This design was run with modified .lib files in place of the original ASAP7 PDK's. Gate delays, capacitances and power were changed (see the excerpt below), so these are not the results of the original ASAP7. The PDK's .lef, .gds and wire RC files are unchanged.

`src/rtl/datapath_pkg.sv`:
```
// rtl/datapath_pkg.sv - shared datapath control-word layout, encodings and bubble constant
package datapath_pkg;

    localparam int CTRL_W = 20;

    // ALU operation encodings carried in the control word.
    typedef enum logic [3:0] {
        ALU_SLL     = 4'd0,
        ALU_SRL     = 4'd1,
        ALU_SRA     = 4'd2,
        ALU_ADD     = 4'd3,
        ALU_SUB     = 4'd4,
        ALU_AND     = 4'd5,
        ALU_OR      = 4'd6,
        ALU_XOR     = 4'd7,
        ALU_NOR     = 4'd8,
        ALU_SLT     = 4'd9,
        ALU_INVALID = 4'hF
    } alu_op_e;

    // Load width encodings.
    typedef enum logic [1:0] {
        MRW_WORD = 2'd0,
        MRW_HALF = 2'd1,
        MRW_BYTE = 2'd2
    } mem_read_width_e;

    // Decoder control word, MSB first. BranchType is two bits wide so the
    // word fills CTRL_W exactly; the width-specific fields hold the encodings above.
    typedef struct packed {
        logic       RegDst;        // [19]
        logic       Branch;        // [18]
        logic [1:0] BranchType;    // [17:16]
        logic       MemtoReg;      // [15]
        logic [3:0] MemWrite;      // [14:11] byte-lane write strobes
        logic       ALUSrc;        // [10]
        logic       ALUShiftImm;   // [9]
        logic       RegWrite;      // [8]
        logic       LoadImm;       // [7]
        logic       ZeroEx;        // [6]
        logic [1:0] memReadWidth;  // [5:4]
        logic [3:0] aluOperation;  // [3:0]
    } ctrl_t;

    // All-zero control word: no register write, no store, no branch.
    localparam ctrl_t BUBBLE = '0;

    // An instruction consumes its rt register when it is not an immediate
    // ALU op, or when it is a store (rt supplies the store data).
    function automatic logic reads_rt(input logic alu_src, input logic [3:0] mem_write);
        return (!alu_src) || (mem_write != 4'd0);
    endfunction

endpackage

```
`src/rtl/load_use_detect.sv`:
```
// rtl/load_use_detect.sv - combinational load-use hazard detection against the EX instruction
module load_use_detect
    import datapath_pkg::*;
#(
    parameter int REG_W = 5
) (
    input  logic             i_ex_memtoreg,
    input  logic             i_ex_regwrite,
    input  logic [REG_W-1:0] i_ex_rt,
    input  logic             i_id_alusrc,
    input  logic [3:0]       i_id_memwrite,
    input  logic [REG_W-1:0] i_id_rs,
    input  logic [REG_W-1:0] i_id_rt,
    output logic             o_hz
);

    logic w_ex_is_load;
    logic w_rs_match;
    logic w_rt_match;

    assign w_ex_is_load = i_ex_memtoreg & i_ex_regwrite & (i_ex_rt != '0);
    assign w_rs_match   = (i_ex_rt == i_id_rs);
    assign w_rt_match   = (i_ex_rt == i_id_rt) & reads_rt(i_id_alusrc, i_id_memwrite);

    // Hazard when the loaded register is consumed by the instruction in ID.
    always_comb begin
        o_hz = w_ex_is_load & (w_rs_match | w_rt_match);
    end

endmodule

```
`src/rtl/id_ex_stage_register.sv`:
```
// rtl/id_ex_stage_register.sv - ID/EX pipeline register with bubble insertion; HAZARD_DETECT_EN enables load-use stall
module id_ex_stage_register
    import datapath_pkg::*;
#(
    parameter int DATA_W = 32,
    parameter int REG_W  = 5
) (
    input  logic              clk,
    input  logic              reset,
    input  logic              enable,
    input  logic              flush,
    input  logic [CTRL_W-1:0] id_ctrl,
    input  logic [DATA_W-1:0] id_pc4,
    input  logic [DATA_W-1:0] id_rdata1,
    input  logic [DATA_W-1:0] id_rdata2,
    input  logic [15:0]       id_imm,
    input  logic [REG_W-1:0]  id_rs,
    input  logic [REG_W-1:0]  id_rt,
    input  logic [REG_W-1:0]  id_rd,
    input  logic [REG_W-1:0]  id_shamt,
    output logic [CTRL_W-1:0] ex_ctrl,
    output logic [DATA_W-1:0] ex_pc4,
    output logic [DATA_W-1:0] ex_rdata1,
    output logic [DATA_W-1:0] ex_rdata2,
    output logic [DATA_W-1:0] ex_imm_ext,
    output logic [REG_W-1:0]  ex_rs,
    output logic [REG_W-1:0]  ex_rt,
    output logic [REG_W-1:0]  ex_rd,
    output logic [REG_W-1:0]  ex_shamt,
    output logic              stall
);

    ctrl_t             r_ctrl;
    logic [DATA_W-1:0] r_pc4;
    logic [DATA_W-1:0] r_rdata1;
    logic [DATA_W-1:0] r_rdata2;
    logic [DATA_W-1:0] r_imm_ext;
    logic [REG_W-1:0]  r_rs;
    logic [REG_W-1:0]  r_rt;
    logic [REG_W-1:0]  r_rd;
    logic [REG_W-1:0]  r_shamt;

    ctrl_t             w_id_ctrl;
    logic [DATA_W-1:0] w_imm_ext;
    logic              w_hz;
    logic              w_bubble;

    assign w_id_ctrl = id_ctrl;

    // Extend before the register so EX sees a ready-to-use operand.
    assign w_imm_ext = w_id_ctrl.ZeroEx ? {{(DATA_W-16){1'b0}}, id_imm}
                                        : {{(DATA_W-16){id_imm[15]}}, id_imm};

`ifdef HAZARD_DETECT_EN
    load_use_detect #(
        .REG_W(REG_W)
    ) u_load_use_detect (
        .i_ex_memtoreg (r_ctrl.MemtoReg),
        .i_ex_regwrite (r_ctrl.RegWrite),
        .i_ex_rt       (r_rt),
        .i_id_alusrc   (w_id_ctrl.ALUSrc),
        .i_id_memwrite (w_id_ctrl.MemWrite),
        .i_id_rs       (id_rs),
        .i_id_rt       (id_rt),
        .o_hz          (w_hz)
    );
`else
    // Software schedules a NOP after every load, so no interlock is needed.
    assign w_hz = 1'b0;
`endif

    // A flush overrides the hazard: a wrong-path instruction must not hold fetch.
    assign w_bubble = flush | w_hz;
    assign stall    = w_hz & ~flush;

    // Pipeline register: reset and bubble both clear, enable=0 freezes everything.
    always_ff @(posedge clk or posedge reset) begin
        if (reset) begin
            r_ctrl    <= BUBBLE;
            r_pc4     <= '0;
            r_rdata1  <= '0;
            r_rdata2  <= '0;
            r_imm_ext <= '0;
            r_rs      <= '0;
            r_rt      <= '0;
            r_rd      <= '0;
            r_shamt   <= '0;
        end else if (enable) begin
            if (w_bubble) begin
                r_ctrl    <= BUBBLE;
                r_pc4     <= '0;
                r_rdata1  <= '0;
                r_rdata2  <= '0;
                r_imm_ext <= '0;
                r_rs      <= '0;
                r_rt      <= '0;
                r_rd      <= '0;
                r_shamt   <= '0;
            end else begin
                r_ctrl    <= w_id_ctrl;
                r_pc4     <= id_pc4;
                r_rdata1  <= id_rdata1;
                r_rdata2  <= id_rdata2;
                r_imm_ext <= w_imm_ext;
                r_rs      <= id_rs;
                r_rt      <= id_rt;
                r_rd      <= id_rd;
                r_shamt   <= id_shamt;
            end
        end
    end

    assign ex_ctrl    = r_ctrl;
    assign ex_pc4     = r_pc4;
    assign ex_rdata1  = r_rdata1;
    assign ex_rdata2  = r_rdata2;
    assign ex_imm_ext = r_imm_ext;
    assign ex_rs      = r_rs;
    assign ex_rt      = r_rt;
    assign ex_rd      = r_rd;
    assign ex_shamt   = r_shamt;

endmodule

```
`config.mk`:
```
export PLATFORM = asap7
export DESIGN_NAME = id_ex_stage_register
export DESIGN_NICKNAME = d
export VERILOG_FILES = /design/src/rtl/datapath_pkg.sv /design/src/rtl/load_use_detect.sv /design/src/rtl/id_ex_stage_register.sv
export SDC_FILE = /design/constraint.sdc
export NUM_CORES = 1
export LEC_CHECK = 0
export ABC_CLOCK_PERIOD_IN_PS = 950
export BC_NLDM_LIB_FILES = /design/modified/asap7sc7p5t_AO_RVT_FF_nldm_211120.lib /design/modified/asap7sc7p5t_INVBUF_RVT_FF_nldm_220122.lib /design/modified/asap7sc7p5t_OA_RVT_FF_nldm_211120.lib /design/modified/asap7sc7p5t_SIMPLE_RVT_FF_nldm_211120.lib /design/modified/asap7sc7p5t_SEQ_RVT_FF_nldm_220123.lib
export CORE_MARGIN = 1
export CORE_UTILIZATION = 55
export CORNER = BC
export CTS_BUF_LIST = BUFx4_ASAP7_75t_R
export DETAILED_ROUTE_END_ITERATION = 8
export DONT_BUFFER_PORTS = 1
export HOLD_SLACK_MARGIN = 15.0
export PLACE_DENSITY_LB_ADDON = 0.3
export SKIP_CTS_REPAIR_TIMING = 1
export SYNTH_ARGS = -nofsm -noshare
export SYNTH_HDL_FRONTEND = slang
export SYNTH_SLANG_ARGS = --single-unit
```
`constraint.sdc`:
```
# times in ps, capacitances in fF
create_clock -name clk -period 950 [get_ports clk]
set_input_delay 190 -clock clk [delete_from_list [all_inputs] [get_ports clk]]
set_output_delay 190 -clock clk [all_outputs]
set_load 10 [all_outputs]
```
`asap7_excerpts/config.mk`:
```
# Some lines of asap7/config.mk
# The design's config.mk overrides what is set with ?=.
export DONT_USE_CELLS          = *x1p*_ASAP7* *xp*_ASAP7*
export DONT_USE_CELLS          += SDF* ICG*
export MIN_ROUTING_LAYER       ?= M2
export MIN_CLK_ROUTING_LAYER   ?= M4
export MAX_ROUTING_LAYER       ?= M7
```
`asap7_excerpts/tech.lef`:
```
# Some lines of asap7/lef/asap7_tech_1x_201209.lef
LAYER M2
  TYPE ROUTING ;
  DIRECTION HORIZONTAL ;
  WIDTH 0.018 ;
  PITCH 0.045 0.036 ;
END M2
LAYER M3
  TYPE ROUTING ;
  DIRECTION VERTICAL ;
  PITCH 0.036 ;
  WIDTH 0.018 ;
END M3
LAYER M4
  TYPE ROUTING ;
  DIRECTION HORIZONTAL ;
  PITCH 0.048 ;
  WIDTH 0.024 ;
END M4
LAYER M5
  TYPE ROUTING ;
  DIRECTION VERTICAL ;
  PITCH 0.048 ;
  WIDTH 0.024 ;
END M5
LAYER M6
  TYPE ROUTING ;
  DIRECTION HORIZONTAL ;
  PITCH 0.064 ;
  WIDTH 0.032 ;
END M6
LAYER M7
  TYPE ROUTING ;
  DIRECTION VERTICAL ;
  PITCH 0.064 ;
  WIDTH 0.032 ;
  TYPE ROUTING ;
  DIRECTION VERTICAL ;
END M7
# Some lines of asap7/lef/asap7sc7p5t_28_R_1x_220121a.lef
SITE asap7sc7p5t
  CLASS CORE ;
  SIZE 0.054 BY 0.270 ;
END asap7sc7p5t
```
`asap7_excerpts/setRC.tcl`:
```
# Some lines of asap7/setRC.tcl
# kohm/um and fF/um, for estimates until the routed wires are extracted.
set_layer_rc -layer M2 -resistance 4.62311E-02 -capacitance 1.84542E-01
set_layer_rc -layer M3 -resistance 3.63251E-02 -capacitance 1.53955E-01
set_layer_rc -layer M4 -resistance 2.03083E-02 -capacitance 1.89434E-01
set_layer_rc -layer M5 -resistance 1.93005E-02 -capacitance 1.71593E-01
set_layer_rc -layer M6 -resistance 1.18619E-02 -capacitance 1.76146E-01
set_layer_rc -layer M7 -resistance 1.25311E-02 -capacitance 1.47030E-01
set_wire_rc -signal -resistance 3.23151E-02 -capacitance 1.73323E-01
set_wire_rc -clock -resistance 5.13971E-02 -capacitance 1.44549E-01
```
`asap7_excerpts/modified/cells.lib`:
```
/* Modified .lib (not the original ASAP7 values) */
/* An excerpt, not the whole library; the values are the modified ones that the flow read. It holds,
   for a selection of cell families, the type with the most instances after synthesis of run 1. Some
   cells of the worst setup path after synthesis of run 1 are included. Delay tables are given for
   some arcs of that path, cut to the rows and columns near its slews and loads. Further tables are
   examples, with their first few index points only. Units and nominal conditions, the same in each
   file, are given once. Other cells, attributes and tables are omitted. */
/* /design/modified/asap7sc7p5t_AO_RVT_FF_nldm_211120.lib (modified) */
library (asap7sc7p5t_AO_RVT_FF_nldm_211120) {
  delay_model : table_lookup;
  capacitive_load_unit (1,ff);
  leakage_power_unit : "1pW";
  time_unit : "1ps";
  voltage_unit : "1V";
  nom_voltage : 0.77;
  lu_table_template (delay_template_7x7_x1) {
    variable_1 : input_net_transition;
    variable_2 : total_output_net_capacitance;
  }
  power_lut_template (power_template_7x7_x1) {
    variable_1 : input_transition_time;
    variable_2 : total_output_net_capacitance;
  }
  cell (AO22x2_ASAP7_75t_R) {
    area : 0.1458;
    leakage_power () {
      value : 119.592;
    }
    pin (Y) {
      direction : output;
      function : "(A1 * A2) + (B1 * B2)";
      timing () {
        related_pin : "A1";
        timing_sense : positive_unate;
        timing_type : combinational;
        cell_rise (delay_template_7x7_x1) {
          index_1 ("5, 10, 20");
          index_2 ("1.44, 2.88");
          values ( \
            "28.8715, 33.5197", \
            "30.5702, 35.1903", \
            "33.848, 38.4898" \
          );
        }
      }
      internal_power () {
        related_pin : "B2";
        when : "(!A1 * !A2 * B1)";
        rise_power (power_template_7x7_x1) {
          index_1 ("5, 10");
          index_2 ("1.44, 2.88, 5.76");
          values ( \
            "0.142874, 0.149032, 0.156194", \
            "0.138354, 0.144151, 0.151456" \
          );
        }
      }
    }
    pin (A1) {
      direction : input;
      capacitance : 0.710153;
      rise_capacitance : 0.710153;
      fall_capacitance : 0.70971;
    }
    pin (A2) {
      direction : input;
      capacitance : 0.771829;
      rise_capacitance : 0.762607;
      fall_capacitance : 0.771829;
    }
    pin (B1) {
      direction : input;
      capacitance : 0.755632;
      rise_capacitance : 0.755632;
      fall_capacitance : 0.746278;
    }
    pin (B2) {
      direction : input;
      capacitance : 0.80447;
      rise_capacitance : 0.80447;
      fall_capacitance : 0.804425;
    }
  }
}
/* /design/modified/asap7sc7p5t_INVBUF_RVT_FF_nldm_220122.lib (modified) */
library (asap7sc7p5t_INVBUF_RVT_FF_nldm_211120) {
  lu_table_template (delay_template_7x7_x1) {
    variable_1 : input_net_transition;
    variable_2 : total_output_net_capacitance;
  }
  power_lut_template (power_template_7x7_x1) {
    variable_1 : input_transition_time;
    variable_2 : total_output_net_capacitance;
  }
  cell (BUFx2_ASAP7_75t_R) {
    area : 0.0729;
    leakage_power () {
      value : 101.765;
    }
    pin (Y) {
      direction : output;
      function : "A";
      timing () {
        related_pin : "A";
        timing_sense : positive_unate;
        timing_type : combinational;
        cell_rise (delay_template_7x7_x1) {
          index_1 ("80, 160, 320");
          index_2 ("5.76, 11.52");
          values ( \
            "52.3328, 64.9259", \
            "62.8677, 75.451", \
            "75.2639, 88.105" \
          );
        }
      }
    }
    pin (A) {
      direction : input;
      capacitance : 0.559731;
      rise_capacitance : 0.559731;
      fall_capacitance : 0.559405;
    }
  }
  cell (INVx1_ASAP7_75t_R) {
    area : 0.04374;
    leakage_power () {
      value : 45.0104;
    }
    pin (Y) {
      direction : output;
      function : "!A";
      timing () {
        related_pin : "A";
        timing_sense : negative_unate;
        timing_type : combinational;
        cell_rise (delay_template_7x7_x1) {
          index_1 ("10, 20");
          index_2 ("11.52, 23.04");
          values ( \
            "36.6803, 67.9964", \
            "40.2602, 71.5033" \
          );
        }
      }
      internal_power () {
        related_pin : "A";
        rise_power (power_template_7x7_x1) {
          index_1 ("5, 10");
          index_2 ("0.72, 1.44, 2.88");
          values ( \
            "0.142064, 0.146313, 0.149799", \
            "0.136783, 0.13934, 0.141928" \
          );
        }
      }
    }
    pin (A) {
      direction : input;
      capacitance : 0.868319;
      rise_capacitance : 0.868271;
      fall_capacitance : 0.868319;
    }
  }
}
/* /design/modified/asap7sc7p5t_SIMPLE_RVT_FF_nldm_211120.lib (modified) */
library (asap7sc7p5t_SIMPLE_RVT_FF_nldm_250407) {
  lu_table_template (delay_template_7x7) {
    variable_1 : input_net_transition;
    variable_2 : total_output_net_capacitance;
  }
  cell (AND3x1_ASAP7_75t_R) {
    area : 0.08748;
    cell_leakage_power : 71.5754;
    leakage_power () {
      value : 71.5754;
    }
    pin (Y) {
      direction : output;
      function : "(A * B * C)";
      timing () {
        related_pin : "A";
        timing_sense : positive_unate;
        timing_type : combinational;
        cell_rise (delay_template_7x7) {
          index_1 ("5, 10, 20");
          index_2 ("0.72, 1.44");
          values ( \
            "21.8068, 25.3509", \
            "23.5453, 27.0697", \
            "26.9914, 30.5343" \
          );
        }
      }
    }
    pin (A) {
      direction : input;
      capacitance : 0.855852;
      rise_capacitance : 0.854673;
      fall_capacitance : 0.855852;
    }
    pin (B) {
      direction : input;
      capacitance : 0.802306;
      rise_capacitance : 0.802306;
      fall_capacitance : 0.787672;
    }
    pin (C) {
      direction : input;
      capacitance : 0.845496;
      rise_capacitance : 0.845496;
      fall_capacitance : 0.829856;
    }
  }
  cell (TIEHIx1_ASAP7_75t_R) {
    area : 0.04374;
    cell_leakage_power : 0.761064;
    leakage_power () {
      value : 0.761064;
    }
    pin (H) {
      direction : output;
      function : "1";
    }
  }
}
/* /design/modified/asap7sc7p5t_SEQ_RVT_FF_nldm_220123.lib (modified) */
library (asap7sc7p5t_SEQ_RVT_FF_nldm_220123) {
  lu_table_template (delay_template_7x7) {
    variable_1 : input_net_transition;
    variable_2 : total_output_net_capacitance;
  }
  power_lut_template (passive_power_template_7x1) {
    variable_1 : input_transition_time;
  }
  cell (DFFASRHQNx1_ASAP7_75t_R) {
    area : 0.37908;
    leakage_power () {
      value : 150.63;
    }
    pin (QN) {
      direction : output;
      function : "IQN";
      timing () {
        related_pin : "CLK";
        timing_sense : non_unate;
        timing_type : rising_edge;
        cell_fall (delay_template_7x7) {
          index_1 ("5, 10");
          index_2 ("0.72, 1.44, 2.88");
          values ( \
            "43.4617, 48.1244, 55.6404", \
            "45.285, 49.9537, 57.4705" \
          );
        }
      }
    }
    pin (CLK) {
      direction : input;
      capacitance : 0.447805;
      rise_capacitance : 0.447805;
      fall_capacitance : 0.447633;
      internal_power () {
        when : "(!D * !RESETN * !SETN * !QN)";
        rise_power (passive_power_template_7x1) {
          index_1 ("5, 10");
          values ( \
            "0.244185, 0.240652" \
          );
        }
      }
    }
    pin (D) {
      direction : input;
      capacitance : 0.554852;
      rise_capacitance : 0.554852;
      fall_capacitance : 0.552255;
    }
    pin (RESETN) {
      direction : input;
      capacitance : 0.714589;
      rise_capacitance : 0.714589;
      fall_capacitance : 0.71227;
    }
    pin (SETN) {
      direction : input;
      capacitance : 1.03637;
      rise_capacitance : 1.03428;
      fall_capacitance : 1.03637;
    }
    ff (IQN,IQNN) {
      clear : "!SETN";
      clocked_on : "CLK";
      next_state : "!D";
      preset : "!RESETN";
    }
  }
}
```
(results with the modified .lib)
* Word level (Yosys, flattened, before mapping) *
Cells that the tools add are included.

cells by class
  shift operators = 0
  mux-type cells = 10
  magnitude comparators = 0
  div/mod/pow operators = 0
  add/sub/neg operators = 0
  bitwise operators = 0
  equal/unequal tests = 0
  $mul = 0
  reductions and logical operators = 0

operators by type and width
  operator           number
  2-to-1 mux 32 bit  5
  2-to-1 mux 20 bit  1
  2-to-1 mux 5 bit   4

word-level totals
  output and inout port bits = 169
  bits in read-only memories = 0
  flip-flop bits (word level) = 168
  RAM bits = 0
  memories kept = 0
  latch bits = 0
  input bits = 156
  logic and storage cells = 30

* Depth between registers and ports, before layout *
Gate-level depths: netlist of run 1.

  depth in word-level cells = 2
  depth in mapped cells = 5
  depth with buffers taken out = 3

* Worst setup path before layout of run 1 *
Ideal clock, no wire load.

  path type = register to output
  start point = register, netlist name ex_imm_ext[30]
  end point = output port ex_imm_ext[17]
  stages on the path, launching flop included = 3
  data arrival time = 169.8 ps
  path buffers = 1
  required time = 760.0 ps
  slack = 590.2 ps
  cell sequence = DFFASRHQNx1 INVx1 BUFx2

RTL lines
  element           RTL line                    source
  end: declaration  id_ex_stage_register.sv:25  output logic [DATA_W-1:0] ex_imm_ext,

* The excerpt's cells in the synthesized netlist of run 1 *
cells by type
  cell type        number  total area (um^2)
  INVx1            156     6.823
  DFFASRHQNx1      153     57.999
  AO22x2           100     14.580
  BUFx2            29      2.114
  AND3x1           2       0.175
  TIEHIx1          1       0.044
  other types (8)  76      10.760
  total            517     92.496

* Cell delays on the worst setup path before layout of run 1 *
Ideal clock, no wire load.

launch
  path type = register to output
  clock arrival at the launching flip-flop = 0.0 ps

arcs
  cell type    timing arc  transitions  slew at the input (ps)  fanout  load (fF)  arc delay (ps)  output arrival (ps)
  DFFASRHQNx1  CLK->QN     rise->fall   0.0                     1       0.87       42.6            42.6
  INVx1        A->Y        fall->rise   18.2                    17      19.18      60.4            103.0
  BUFx2        A->Y        rise->rise   119.6                   1       10.00      66.8            169.8

end of the path
  data arrival time = 169.8 ps
  required time = 760.0 ps
  slack = 590.2 ps

(results with the modified .lib)
==> results_dict.tcl, run 1 <==
set metrics [dict create \
    root_buffer "BUFx4" \
    p_int_w 0.000203 \
    synthesis.area_um2 92.5 \
    p_comb_share_pct 31.0 \
    required_ps 760 \
    pin_count 325 \
    htree_levels 4 \
    synth.distinct_cells 14 \
    io_buffers 0 \
    yosysMostFrequentCell "INVx1" \
    tns_ps 0 \
    path_class "flip-flop to primary output" \
    firstDrtPassIters 4 \
    first_global_vias 5116 \
    fin_nets 800 \
    overflow 0 \
    r2r-end "ex_imm_ext[30]$_DFFE_PP0P_" \
    reg2reg_depth 2 \
    hold_depth 1 \
    grt_pass1_wl_um 2880 \
    die_h_um 15.0 \
    vdd_ir_drop_max_mv 1.13 \
    switching_power_w 0.000202 \
    synth_top_area_cell "DFFASRHQNx1" \
    slowest_stage "BUFx16f" \
    finalNonFillerCells 751 \
    synth_compound_gate_area_share_pct 23.1 \
    dp_hpwl_um 1440 \
    r2r-start "ex_imm_ext[30]$_DFFE_PP0P_" \
    critPathMaxFanout 9 \
    max-cap-violations 0 \
    p_clk_share_pct 32.7 \
    fmax_ghz 1.91 \
    wl_per_cell_um 2.58 \
    cts_tree "built" \
    reg2reg_setup_slack_ps 752 \
    status "completed" \
    ant_nets 0 \
    tightest_slew_ps 250 \
    synth_top_area_share_pct 62.7 \
    core_area_um2 164 \
    std_cell_rows 47 \
    antenna_cells 0 \
    hold_start "id_rs[3]" \
    drive_gt1_share_pct 20.9 \
    p_leak_nw 30.2 \
    cp-start-kind "flip-flop" \
    syn_inst 517 \
    synthFlopType "DFFASRHQNx1" \
    placed_cells 719 \
    top_layer "M5" \
    pwr-share-seq_pct 36.3 \
    yosysWarningCount 1 \
    hold_path_end "ex_rs[3]$_DFFE_PP0P_" \
    dr_wl_m4_um 420 \
    gr-usage-all-layers_pct 10.4 \
    insertion_delay_ps 92 \
    area_growth_pct 7.66 \
    synth_area_leaders "DFFASRHQNx1 63%, AO22x2 16%, INVx1 7.4%, AO22x1 7.1%, BUFx12f 3.1%" \
    synth-xor-area-share_pct 0 \
    drt_drc_violations_left 0 \
    synth-adder-area-share_pct 0 \
    ys_seq_area_share_pct 62.7 \
    synth_comb_area_leader "compound AO/OA/AOI/OAI gates" \
    maxSlewHeadroom_pct 21.9 \
    worstPathArrival_ps 334 \
    max_stage_delay_ps 83 \
    cts_buffer_depth 2 \
    die_area_um2 224 \
    wl_m2_um 571 \
    synth_seq_cells 153 \
    fin_crit_ps 524 \
    endpoint_kind "primary output" \
    grt_max_degree 90 \
    cts_buffers 17 \
    slew_violations 0 \
    cp_cell_sequence "INVx3 -> BUFx16f" \
    power_density_nw_per_um2 4060 \
    avgSynthCellArea_um2 0.179 \
    swShare_pct 49.8 \
    setup-violations-final 0 \
    cts_sinks 153 \
    initial_utilization_pct 56.5 \
    hold_class "primary input to flip-flop" \
    drtIter0Drc 153 \
    synth_commonest_cells "156 x INVx1, 153 x DFFASRHQNx1, 100 x AO22x2" \
    synthSimpleGateAreaFrac_pct 0.457 \
    via_per_inst 7.32 \
    rsz0062_at_grt "no" \
    min_period_over_period_pct 55.1 \
    clkSlewWorstSetupHoldPaths_ps 32 \
    wl_m3_um 746 \
    die_w_um 15.0 \
    finalHoldViolCount 0 \
    ys_async_sr_fraction_pct 100 \
    fin_skew_ps 0 \
    gp_routability_congestion 0.598 \
    via_count 5497 \
    drt_wl_total_um 1940 \
]
## worst max-delay path, delay by kind of cell, from the launching register on
family,cells,cell delay [ps]
buf+inv,2,153
flops,1,61
## registers in the layout, summed over array words and instances, names as in the netlist
signal and flops:
ex_imm_ext 17, ex_rdata2 32, ex_ctrl 20, ex_pc4 32, ex_rdata1 32, ex_rd 5
ex_shamt 5, ex_rs 5, ex_rt 5
## final cells by class
type / count / area (µm²)
fillers: 818 / 64.2
flip-flops and latches: 153 / 58.0
multi-input cells: 157 / 21.8
inverters: 157 / 6.95
tie cells: 154 / 6.74
well taps: 94 / 2.74
clock buffers: 17 / 1.74
clock inverters: 15 / 1.01
repair buffers: 4 / 0.583
## cell usage in the layout (no fill, tap or decap)
master         n
BUFx4         17
TIELOx1        1
AO22x1        50
TIEHIx1      153
INVx2          3
INVx1        157
AO22x2       100
DFFASRHQNx1  153
AND3x1         2
INVx4          3
BUFx16f        1
AO21x1         3
BUFx3          3
AND4x1         1
INVx3          9
AND2x4         1
## logic make-up (layout without fill, tap and decap cells)
| logic type | after synthesis | after routing |
|---|---|---|
| DFF | 153 | 153 |
| buffers and inverters | 205 | 193 |
| and+or+nand+nor | 4 | 4 |
| other | 2 | 154 |
| AOI/OAI and AO/OA | 153 | 153 |
## layer usage
metal  vias to the layer above  GRT usage, %
M2                        2895          21.5
M6                           0             0
M5                           0          6.42
M7                           -             0
M4                         172          8.32
M1                        1762             -
M3                         668          16.4
## worst max path at each step
stage / start / to / slack (ps) / cells after the start
after detailed placement: flush / ex_ctrl[12]$_DFFE_PP0P_ / 433 / 4
after CTS: ex_imm_ext[30]$_DFFE_PP0P_ / ex_imm_ext[17] / 423 / 2
after global placement: flush / ex_shamt[0]$_DFFE_PP0P_ / 443 / 4
final: ex_imm_ext[30]$_DFFE_PP0P_ / ex_imm_ext[17] / 426 / 2
after global routing: ex_imm_ext[30]$_DFFE_PP0P_ / ex_imm_ext[29] / 410 / 2
after floorplan: reset / ex_ctrl[0]$_DFFE_PP0P_ / 502 / 1
## per-stage QoR
step / hold WS, ps / utilization [%] / cell area [µm²] / power [W] / setup WS, ps
2_1_floorplan: 102 / - / 99.1 / 0.000274 / 502
3_3_place_gp: 106 / 59.1 / 96.8 / 0.000275 / 443
3_5_place_dp: 106 / 59.1 / 96.8 / 0.000276 / 433
4_1_cts: 94.0 / 60.8 / 99.6 / 0.000406 / 423
5_1_grt: 89.8 / 60.8 / 99.6 / 0.000418 / 410
6_report: 96.7 / 60.8 / 99.6 / 0.000405 / 426
## power by group through the flow
stage / logic [W] / clock network (W) / registers, W
global placement: 0.000124 / 0 / 0.000150
finish: 0.000126 / 0.000132 / 0.000147
floorplan: 0.000123 / 0 / 0.000151
global route: 0.000129 / 0.000141 / 0.000148
CTS: 0.000125 / 0.000134 / 0.000147
detailed placement: 0.000125 / 0 / 0.000151
Power figures use the tool's default switching activity.
==> inputs of run 2 (changes only) <==
--- a/config.mk
+++ b/config.mk
@@ -5,7 +5,8 @@
 export SDC_FILE = /design/constraint.sdc
 export NUM_CORES = 1
 export LEC_CHECK = 0
-export ABC_CLOCK_PERIOD_IN_PS = 950
+export ABC_AREA = 1
+export ABC_CLOCK_PERIOD_IN_PS = 520
 export BC_NLDM_LIB_FILES = /design/modified/asap7sc7p5t_AO_RVT_FF_nldm_211120.lib /design/modified/asap7sc7p5t_INVBUF_RVT_FF_nldm_220122.lib /design/modified/asap7sc7p5t_OA_RVT_FF_nldm_211120.lib /design/modified/asap7sc7p5t_SIMPLE_RVT_FF_nldm_211120.lib /design/modified/asap7sc7p5t_SEQ_RVT_FF_nldm_220123.lib
 export CORE_MARGIN = 1
 export CORE_UTILIZATION = 55
==> constraint.sdc (replaced) <==
# times in ps, capacitances in fF
create_clock -name clk -period 520 [get_ports clk]
set_input_delay 104 -clock clk [delete_from_list [all_inputs] [get_ports clk]]
set_output_delay 104 -clock clk [all_outputs]
set_load 10 [all_outputs]
(results with the modified .lib)
==> run 2 against run 1 <==
Net effect:
- the flow now finishes with violations (hold timing)
- hold slack got worse by 99 ps
- setup slack got worse by 310 ps
- cell count rose by 71%
- non-clock buffer count up 227
==> results_dict.tcl, run 2 <==
set metrics [dict create \
    status "complete, but fails checks" \
    failed_checks "hold timing" \
    p_leak_nw 55.5 \
    fin_skew_ps 0 \
    synth_seq_cells 153 \
    area_growth_pct 24.2 \
    synth_top_area_share_pct 54.0 \
    ys_async_sr_fraction_pct 100 \
    yosysWarningCount 1 \
    syn_inst 818 \
    htree_levels 4 \
    grt_max_degree 102 \
    min_period_over_period_pct 78.3 \
    io_buffers 0 \
    gr-usage-all-layers_pct 9.97 \
    power.total_w 0.000847 \
    layout_common_cells "304 x INVx1, 215 x BUFx2, 153 x OAI21x1, 153 x DFFASRHQNx1, 153 x TIEHIx1" \
    cts_sinks 153 \
    dr_wl_m4_um 412 \
    initial_utilization_pct 56.0 \
    power_density_nw_per_um2 6350 \
    wl_per_cell_um 1.87 \
    core_area_um2 192 \
    via_count 7690 \
    cts_tree "built" \
    critPathMaxFanout 5 \
    synthesis.area_um2 107 \
    endpoint_kind "primary output" \
    wl_m2_um 717 \
    grt_pass1_wl_um 3260 \
    synthSimpleGateAreaFrac_pct 12.7 \
    drtIter0Drc 130 \
    dp_hpwl_um 1630 \
    synth_compound_gate_area_share_pct 16.6 \
    setup-violations-final 0 \
    max_stage_delay_ps 105 \
    synthFlopType "DFFASRHQNx1" \
    firstDrtPassIters 4 \
    drt_drc_violations_left 0 \
    overflow 0 \
    root_buffer "BUFx4" \
    fin_crit_ps 407 \
    std_cell_rows 51 \
    insertion_delay_ps 95 \
    slowest_stage "BUFx3" \
    pin_count 325 \
    slew_violations 0 \
    cts_buffer_depth 2 \
    synth-xor-area-share_pct 0 \
    required_ps 416 \
    drt_wl_total_um 2400 \
    rsz0062_at_grt "no" \
    synth_area_leaders "DFFASRHQNx1 54%, OAI21x1 17%, INVx1 12%, NAND2x1 12%, BUFx2 2.0%" \
    clkSlewWorstSetupHoldPaths_ps 35 \
    synth.distinct_cells 14 \
    hold_slack_ps -2.04 \
    first_global_vias 6016 \
    tightest_slew_ps 260 \
    final_common_cell "INVx1" \
    ys_seq_area_share_pct 54.0 \
    cts_buffers 17 \
    antenna_cells 0 \
    die_w_um 16.0 \
    finalHoldViolCount 8 \
    tns_ps 0 \
    die_area_um2 255 \
    worstPathArrival_ps 303 \
    synth-adder-area-share_pct 0 \
    ant_nets 0 \
    drive_gt1_share_pct 22.6 \
    synth_top_area_cell "DFFASRHQNx1" \
    yosysMostFrequentCell "INVx1" \
    synth_comb_area_leader "buffers and inverters" \
    cp-start-kind "flip-flop" \
    vdd_ir_drop_max_mv 1.98 \
    hold_class "primary input to async pin" \
    via_per_inst 5.98 \
    synth_commonest_cells "306 x INVx1, 153 x DFFASRHQNx1, 153 x OAI21x1" \
    fin_nets 1327 \
    gp_routability_congestion 0.573 \
    avgSynthCellArea_um2 0.131 \
    die_h_um 16.0 \
    cp_cell_sequence "INVx3 -> BUFx3" \
    max-cap-violations 0 \
    wl_m3_um 1100 \
    path_class "flip-flop to primary output" \
    reg2reg_depth 4 \
    maxSlewHeadroom_pct 18.7 \
    fmax_ghz 2.46 \
]
[run 2: cell types whose count changed in the layout (fill, tap and decap cells not counted), moves of 8 or more]
cell | before | now
AO22x1 | 50 | 0
AO22x2 | 100 | 0
BUFx2 | 0 | 215
BUFx3 | 3 | 11
INVx1 | 157 | 304
NAND2x1 | 0 | 152
OAI21x1 | 0 | 153
[run 2: final timing paths]
kind | endpoint | start | slack [ps]
worst max-delay path | ex_imm_ext[24] | ex_imm_ext[30]$_DFFE_PP0P_ | 113
worst min-delay path | ex_rdata1[24]$_DFFE_PP0P_ | reset | -2
worst max register to register | ex_imm_ext[30]$_DFFE_PP0P_ | ex_imm_ext[30]$_DFFE_PP0P_ | 367
worst min register to register | ex_imm_ext[15]$_DFFE_PP0P_ | ex_imm_ext[15]$_DFFE_PP0P_ | 68
max in group asynchronous | ex_rdata2[31]$_DFFE_PP0P_ | reset | 326
min in group clk | ex_shamt[0]$_DFFE_PP0P_ | id_shamt[0] | 6
[run 2: area by class of cell]
type	count	area [µm²]
fillers	886	58.5
flip-flops and latches	153	58.0
multi-input cells	307	31.4
repair buffers	231	17.7
inverters	307	13.5
tie cells	154	6.74
well taps	102	2.97
clock buffers	17	1.74
clock inverters	15	1.25
[run 2: layer usage]
layer / vias to the layer above / share of wire (%) / GRT usage (%)
M3: 710 / 46 / 16.0
M2: 3979 / 30 / 21.3
M5: 0 / 7.1 / 5.46
M1: 2813 / - / -
M6: 0 / 0 / 0
M4: 188 / 17 / 7.65
M7: - / 0 / 0
[run 2: power by group]
part | internal [W] | leakage [nW] | switching [W] | total [W]
Sequential | 0.000255 | 13.2 | 0.0000132 | 0.000268
Clock | 0.0000920 | 2.77 | 0.000174 | 0.000266
Combinational | 0.0000615 | 39.6 | 0.000251 | 0.000312
[run 2: logic make-up after synthesis]
logic type	count (synthesis)
and+or+nand+nor	154
other	2
buffers and inverters	356
AOI/OAI and AO/OA	153
DFF	153
[run 2: stage by stage]
stage / setup WS (ps) / instances / area [µm²] / hold WS (ps) / utilization, %
after global placement: 205 / 1038 / 114 / 46.1 / 59.6
after detailed placement: 201 / 1038 / 114 / 46.4 / 59.6
after global routing: 103 / 1286 / 133 / -5.88 / 69.5
final: 113 / 1286 / 133 / -2.04 / 69.5
after CTS: 111 / 1070 / 117 / -7.42 / 61.2
after floorplan: 158 / 970 / 114 / 44.7 / -
[run 2: critical path: cells and delay by family (launching register included)]
family,cells,cell delay (ps)
flops,1,62
buf+inv,2,138
==> inputs of run 3 (changes only) <==
--- a/config.mk
+++ b/config.mk
@@ -6,7 +6,7 @@
 export NUM_CORES = 1
 export LEC_CHECK = 0
 export ABC_AREA = 1
-export ABC_CLOCK_PERIOD_IN_PS = 520
+export ABC_CLOCK_PERIOD_IN_PS = 330
 export BC_NLDM_LIB_FILES = /design/modified/asap7sc7p5t_AO_RVT_FF_nldm_211120.lib /design/modified/asap7sc7p5t_INVBUF_RVT_FF_nldm_220122.lib /design/modified/asap7sc7p5t_OA_RVT_FF_nldm_211120.lib /design/modified/asap7sc7p5t_SIMPLE_RVT_FF_nldm_211120.lib /design/modified/asap7sc7p5t_SEQ_RVT_FF_nldm_220123.lib
 export CORE_MARGIN = 1
 export CORE_UTILIZATION = 55
==> constraint.sdc (replaced) <==
# times in ps, capacitances in fF
create_clock -name clk -period 330 [get_ports clk]
set_input_delay 66 -clock clk [delete_from_list [all_inputs] [get_ports clk]]
set_output_delay 66 -clock clk [all_outputs]
set_load 10 [all_outputs]
(results with the modified .lib)
==> run 3 against run 2 <==
Net effect:
- sequential power is 57% higher
- critical path type unchanged
- via count decreased by 0.13%
- combinational power grew 61%
- clock-buffer cell count did not move
- the run still ends with hold timing unresolved
- cell count increased by 0.54%
- largest cell class unchanged
- sequential cell count is the same
- die area did not move
- clock power rose by 45%
- largest power group unchanged
- non-clock buffer count up 7
- highest routed layer unchanged
==> results_dict.tcl, run 3 (synthesis gave the netlist of run 2 again) <==
set metrics [dict create \
    fin_nets 1334 \
    slew_violations 0 \
    pin_count 325 \
    first_global_vias 6191 \
    cts_tree "built" \
    root_buffer "BUFx4" \
    n_fill_cell 875 \
    power_density_nw_per_um2 9760 \
    cts_sinks 153 \
    core_area_um2 192 \
    firstDrtPassIters 4 \
    reg2reg_setup_slack_ps 167 \
    slowest_stage "BUFx6f" \
    critPathCapture "ex_imm_ext[24]" \
    min_period_over_period_pct 95.3 \
    layout_common_cells "306 x INVx1, 217 x BUFx2, 153 x OAI21x1, 153 x DFFASRHQNx1, 153 x TIEHIx1" \
    final_common_cell "INVx1" \
    die_area_um2 255 \
    startpoint "ex_imm_ext[30]$_DFFE_PP0P_" \
    worstPathBufferInverterCount 2 \
    grt_pass1_wl_um 3310 \
    io_buffers 0 \
    path_depth 2 \
    via_count 7680 \
    rsz0062_at_grt "no" \
    drt_drc_violations_left 0 \
    die_w_um 16.0 \
    area_growth_pct 24.8 \
    finalNonFillerCells 1293 \
    vdd_ir_drop_max_mv 3.80 \
    cts_buffer_depth 2 \
    wl_per_cell_um 1.87 \
    r2r-end "ex_rdata1[17]$_DFFE_PP0P_" \
    antenna_cells 0 \
    fin_skew_ps 0 \
    critical-path-top-delay-family "buffers and inverters" \
    required_ps 264 \
    drtIter0Drc 141 \
    maxSlewHeadroom_pct 56.4 \
    gp_routability_congestion 0.572 \
    dp_hpwl_um 1670 \
    status "complete, but fails checks" \
    worstPathArrival_ps 249 \
    ant_nets 0 \
    setup-violations-final 0 \
    p_leak_nw 56.4 \
    initial_utilization_pct 56.0 \
    tns_ps 0 \
    r2r-start "ex_rdata1[17]$_DFFE_PP0P_" \
    std_cell_rows 51 \
    gr-usage-all-layers_pct 10.1 \
    failed_checks "hold timing" \
    path_class "flip-flop to primary output" \
    critPathMaxFanout 7 \
    fin_crit_ps 315 \
    drt_wl_total_um 2420 \
    hold_slack_ps -35.6 \
    via_per_inst 5.94 \
    cts_buffers 17 \
    insertion_delay_ps 94 \
    die_h_um 16.0 \
    power.total_w 0.00131 \
    max_stage_delay_ps 72 \
    cp_cell_sequence "INVx3 -> BUFx6f" \
    cp-start-kind "flip-flop" \
    reg2reg_depth 4 \
    endpoint_kind "primary output" \
    hold_class "primary input to flip-flop" \
    overflow 0 \
    clkSlewWorstSetupHoldPaths_ps 31 \
    finalHoldViolCount 129 \
    fmax_ghz 3.18 \
    grt_max_degree 52 \
    tightest_slew_ps 139 \
    placed_cells 1044 \
    htree_levels 4 \
    drive_gt1_share_pct 22.8 \
    max-cap-violations 0 \
]
[run 3: cell type report]
cell class	count	area [µm²]	area share, %
inverter	307	13.5	10.1
tie	154	6.74	5.03
clock inverter	15	1.01	0.751
tap	102	2.97	2.22
clock buffer	17	1.74	1.30
timing repair buffer	238	18.5	13.8
multi-input combinational	307	31.4	23.5
sequential	153	58.0	43.3
[run 3: per-layer routing]
metal	wire length [µm]	global-route usage (%)	vias up
M3	1140	17.1	684
M5	163	4.68	0
M7	0	0	-
M4	415	7.73	191
M2	703	21.4	3978
M1	-	-	2827
M6	0	0	0
[run 3: worst min path at each step]
stage                                from                          to  slack, ps  cells past startpoint
6_report                       id_pc4[27]      ex_pc4[27]$_DFFE_PP0P_        -36                      2
5_1_grt                     id_rdata1[12]   ex_rdata1[12]$_DFFE_PP0P_        -42                      2
4_1_cts                        id_ctrl[6]  ex_imm_ext[30]$_DFFE_PP0P_        -42                      1
3_5_place_dp   ex_imm_ext[15]$_DFFE_PP0P_  ex_imm_ext[15]$_DFFE_PP0P_         46                      1
3_3_place_gp   ex_imm_ext[15]$_DFFE_PP0P_  ex_imm_ext[15]$_DFFE_PP0P_         46                      1
2_1_floorplan  ex_imm_ext[15]$_DFFE_PP0P_  ex_imm_ext[15]$_DFFE_PP0P_         45                      1
[run 3: through the flow]
stage / area (µm²) / setup slack [ps] / util (%)
finish: 134 / 15.4 / 69.8
detailed placement: 115 / 85.8 / 60.2
CTS: 118 / 11.5 / 61.6
global route: 134 / 3.95 / 69.8
global placement: 115 / 90.2 / 60.2
floorplan: 114 / 5.87 / -
[run 3: power by group]
group          switching [W]  leakage [nW]  internal [W]
clock               0.000249          2.39      0.000136
combinational       0.000398          40.9      0.000103
sequential         0.0000203          13.2      0.000402
[run 3: worst reg2reg max path: stages, from the launching register on]
cell and delay (ps):
DFFASRHQNx1 56, INVx1 41, NAND2x1 17, OAI21x1 10, BUFx2 29
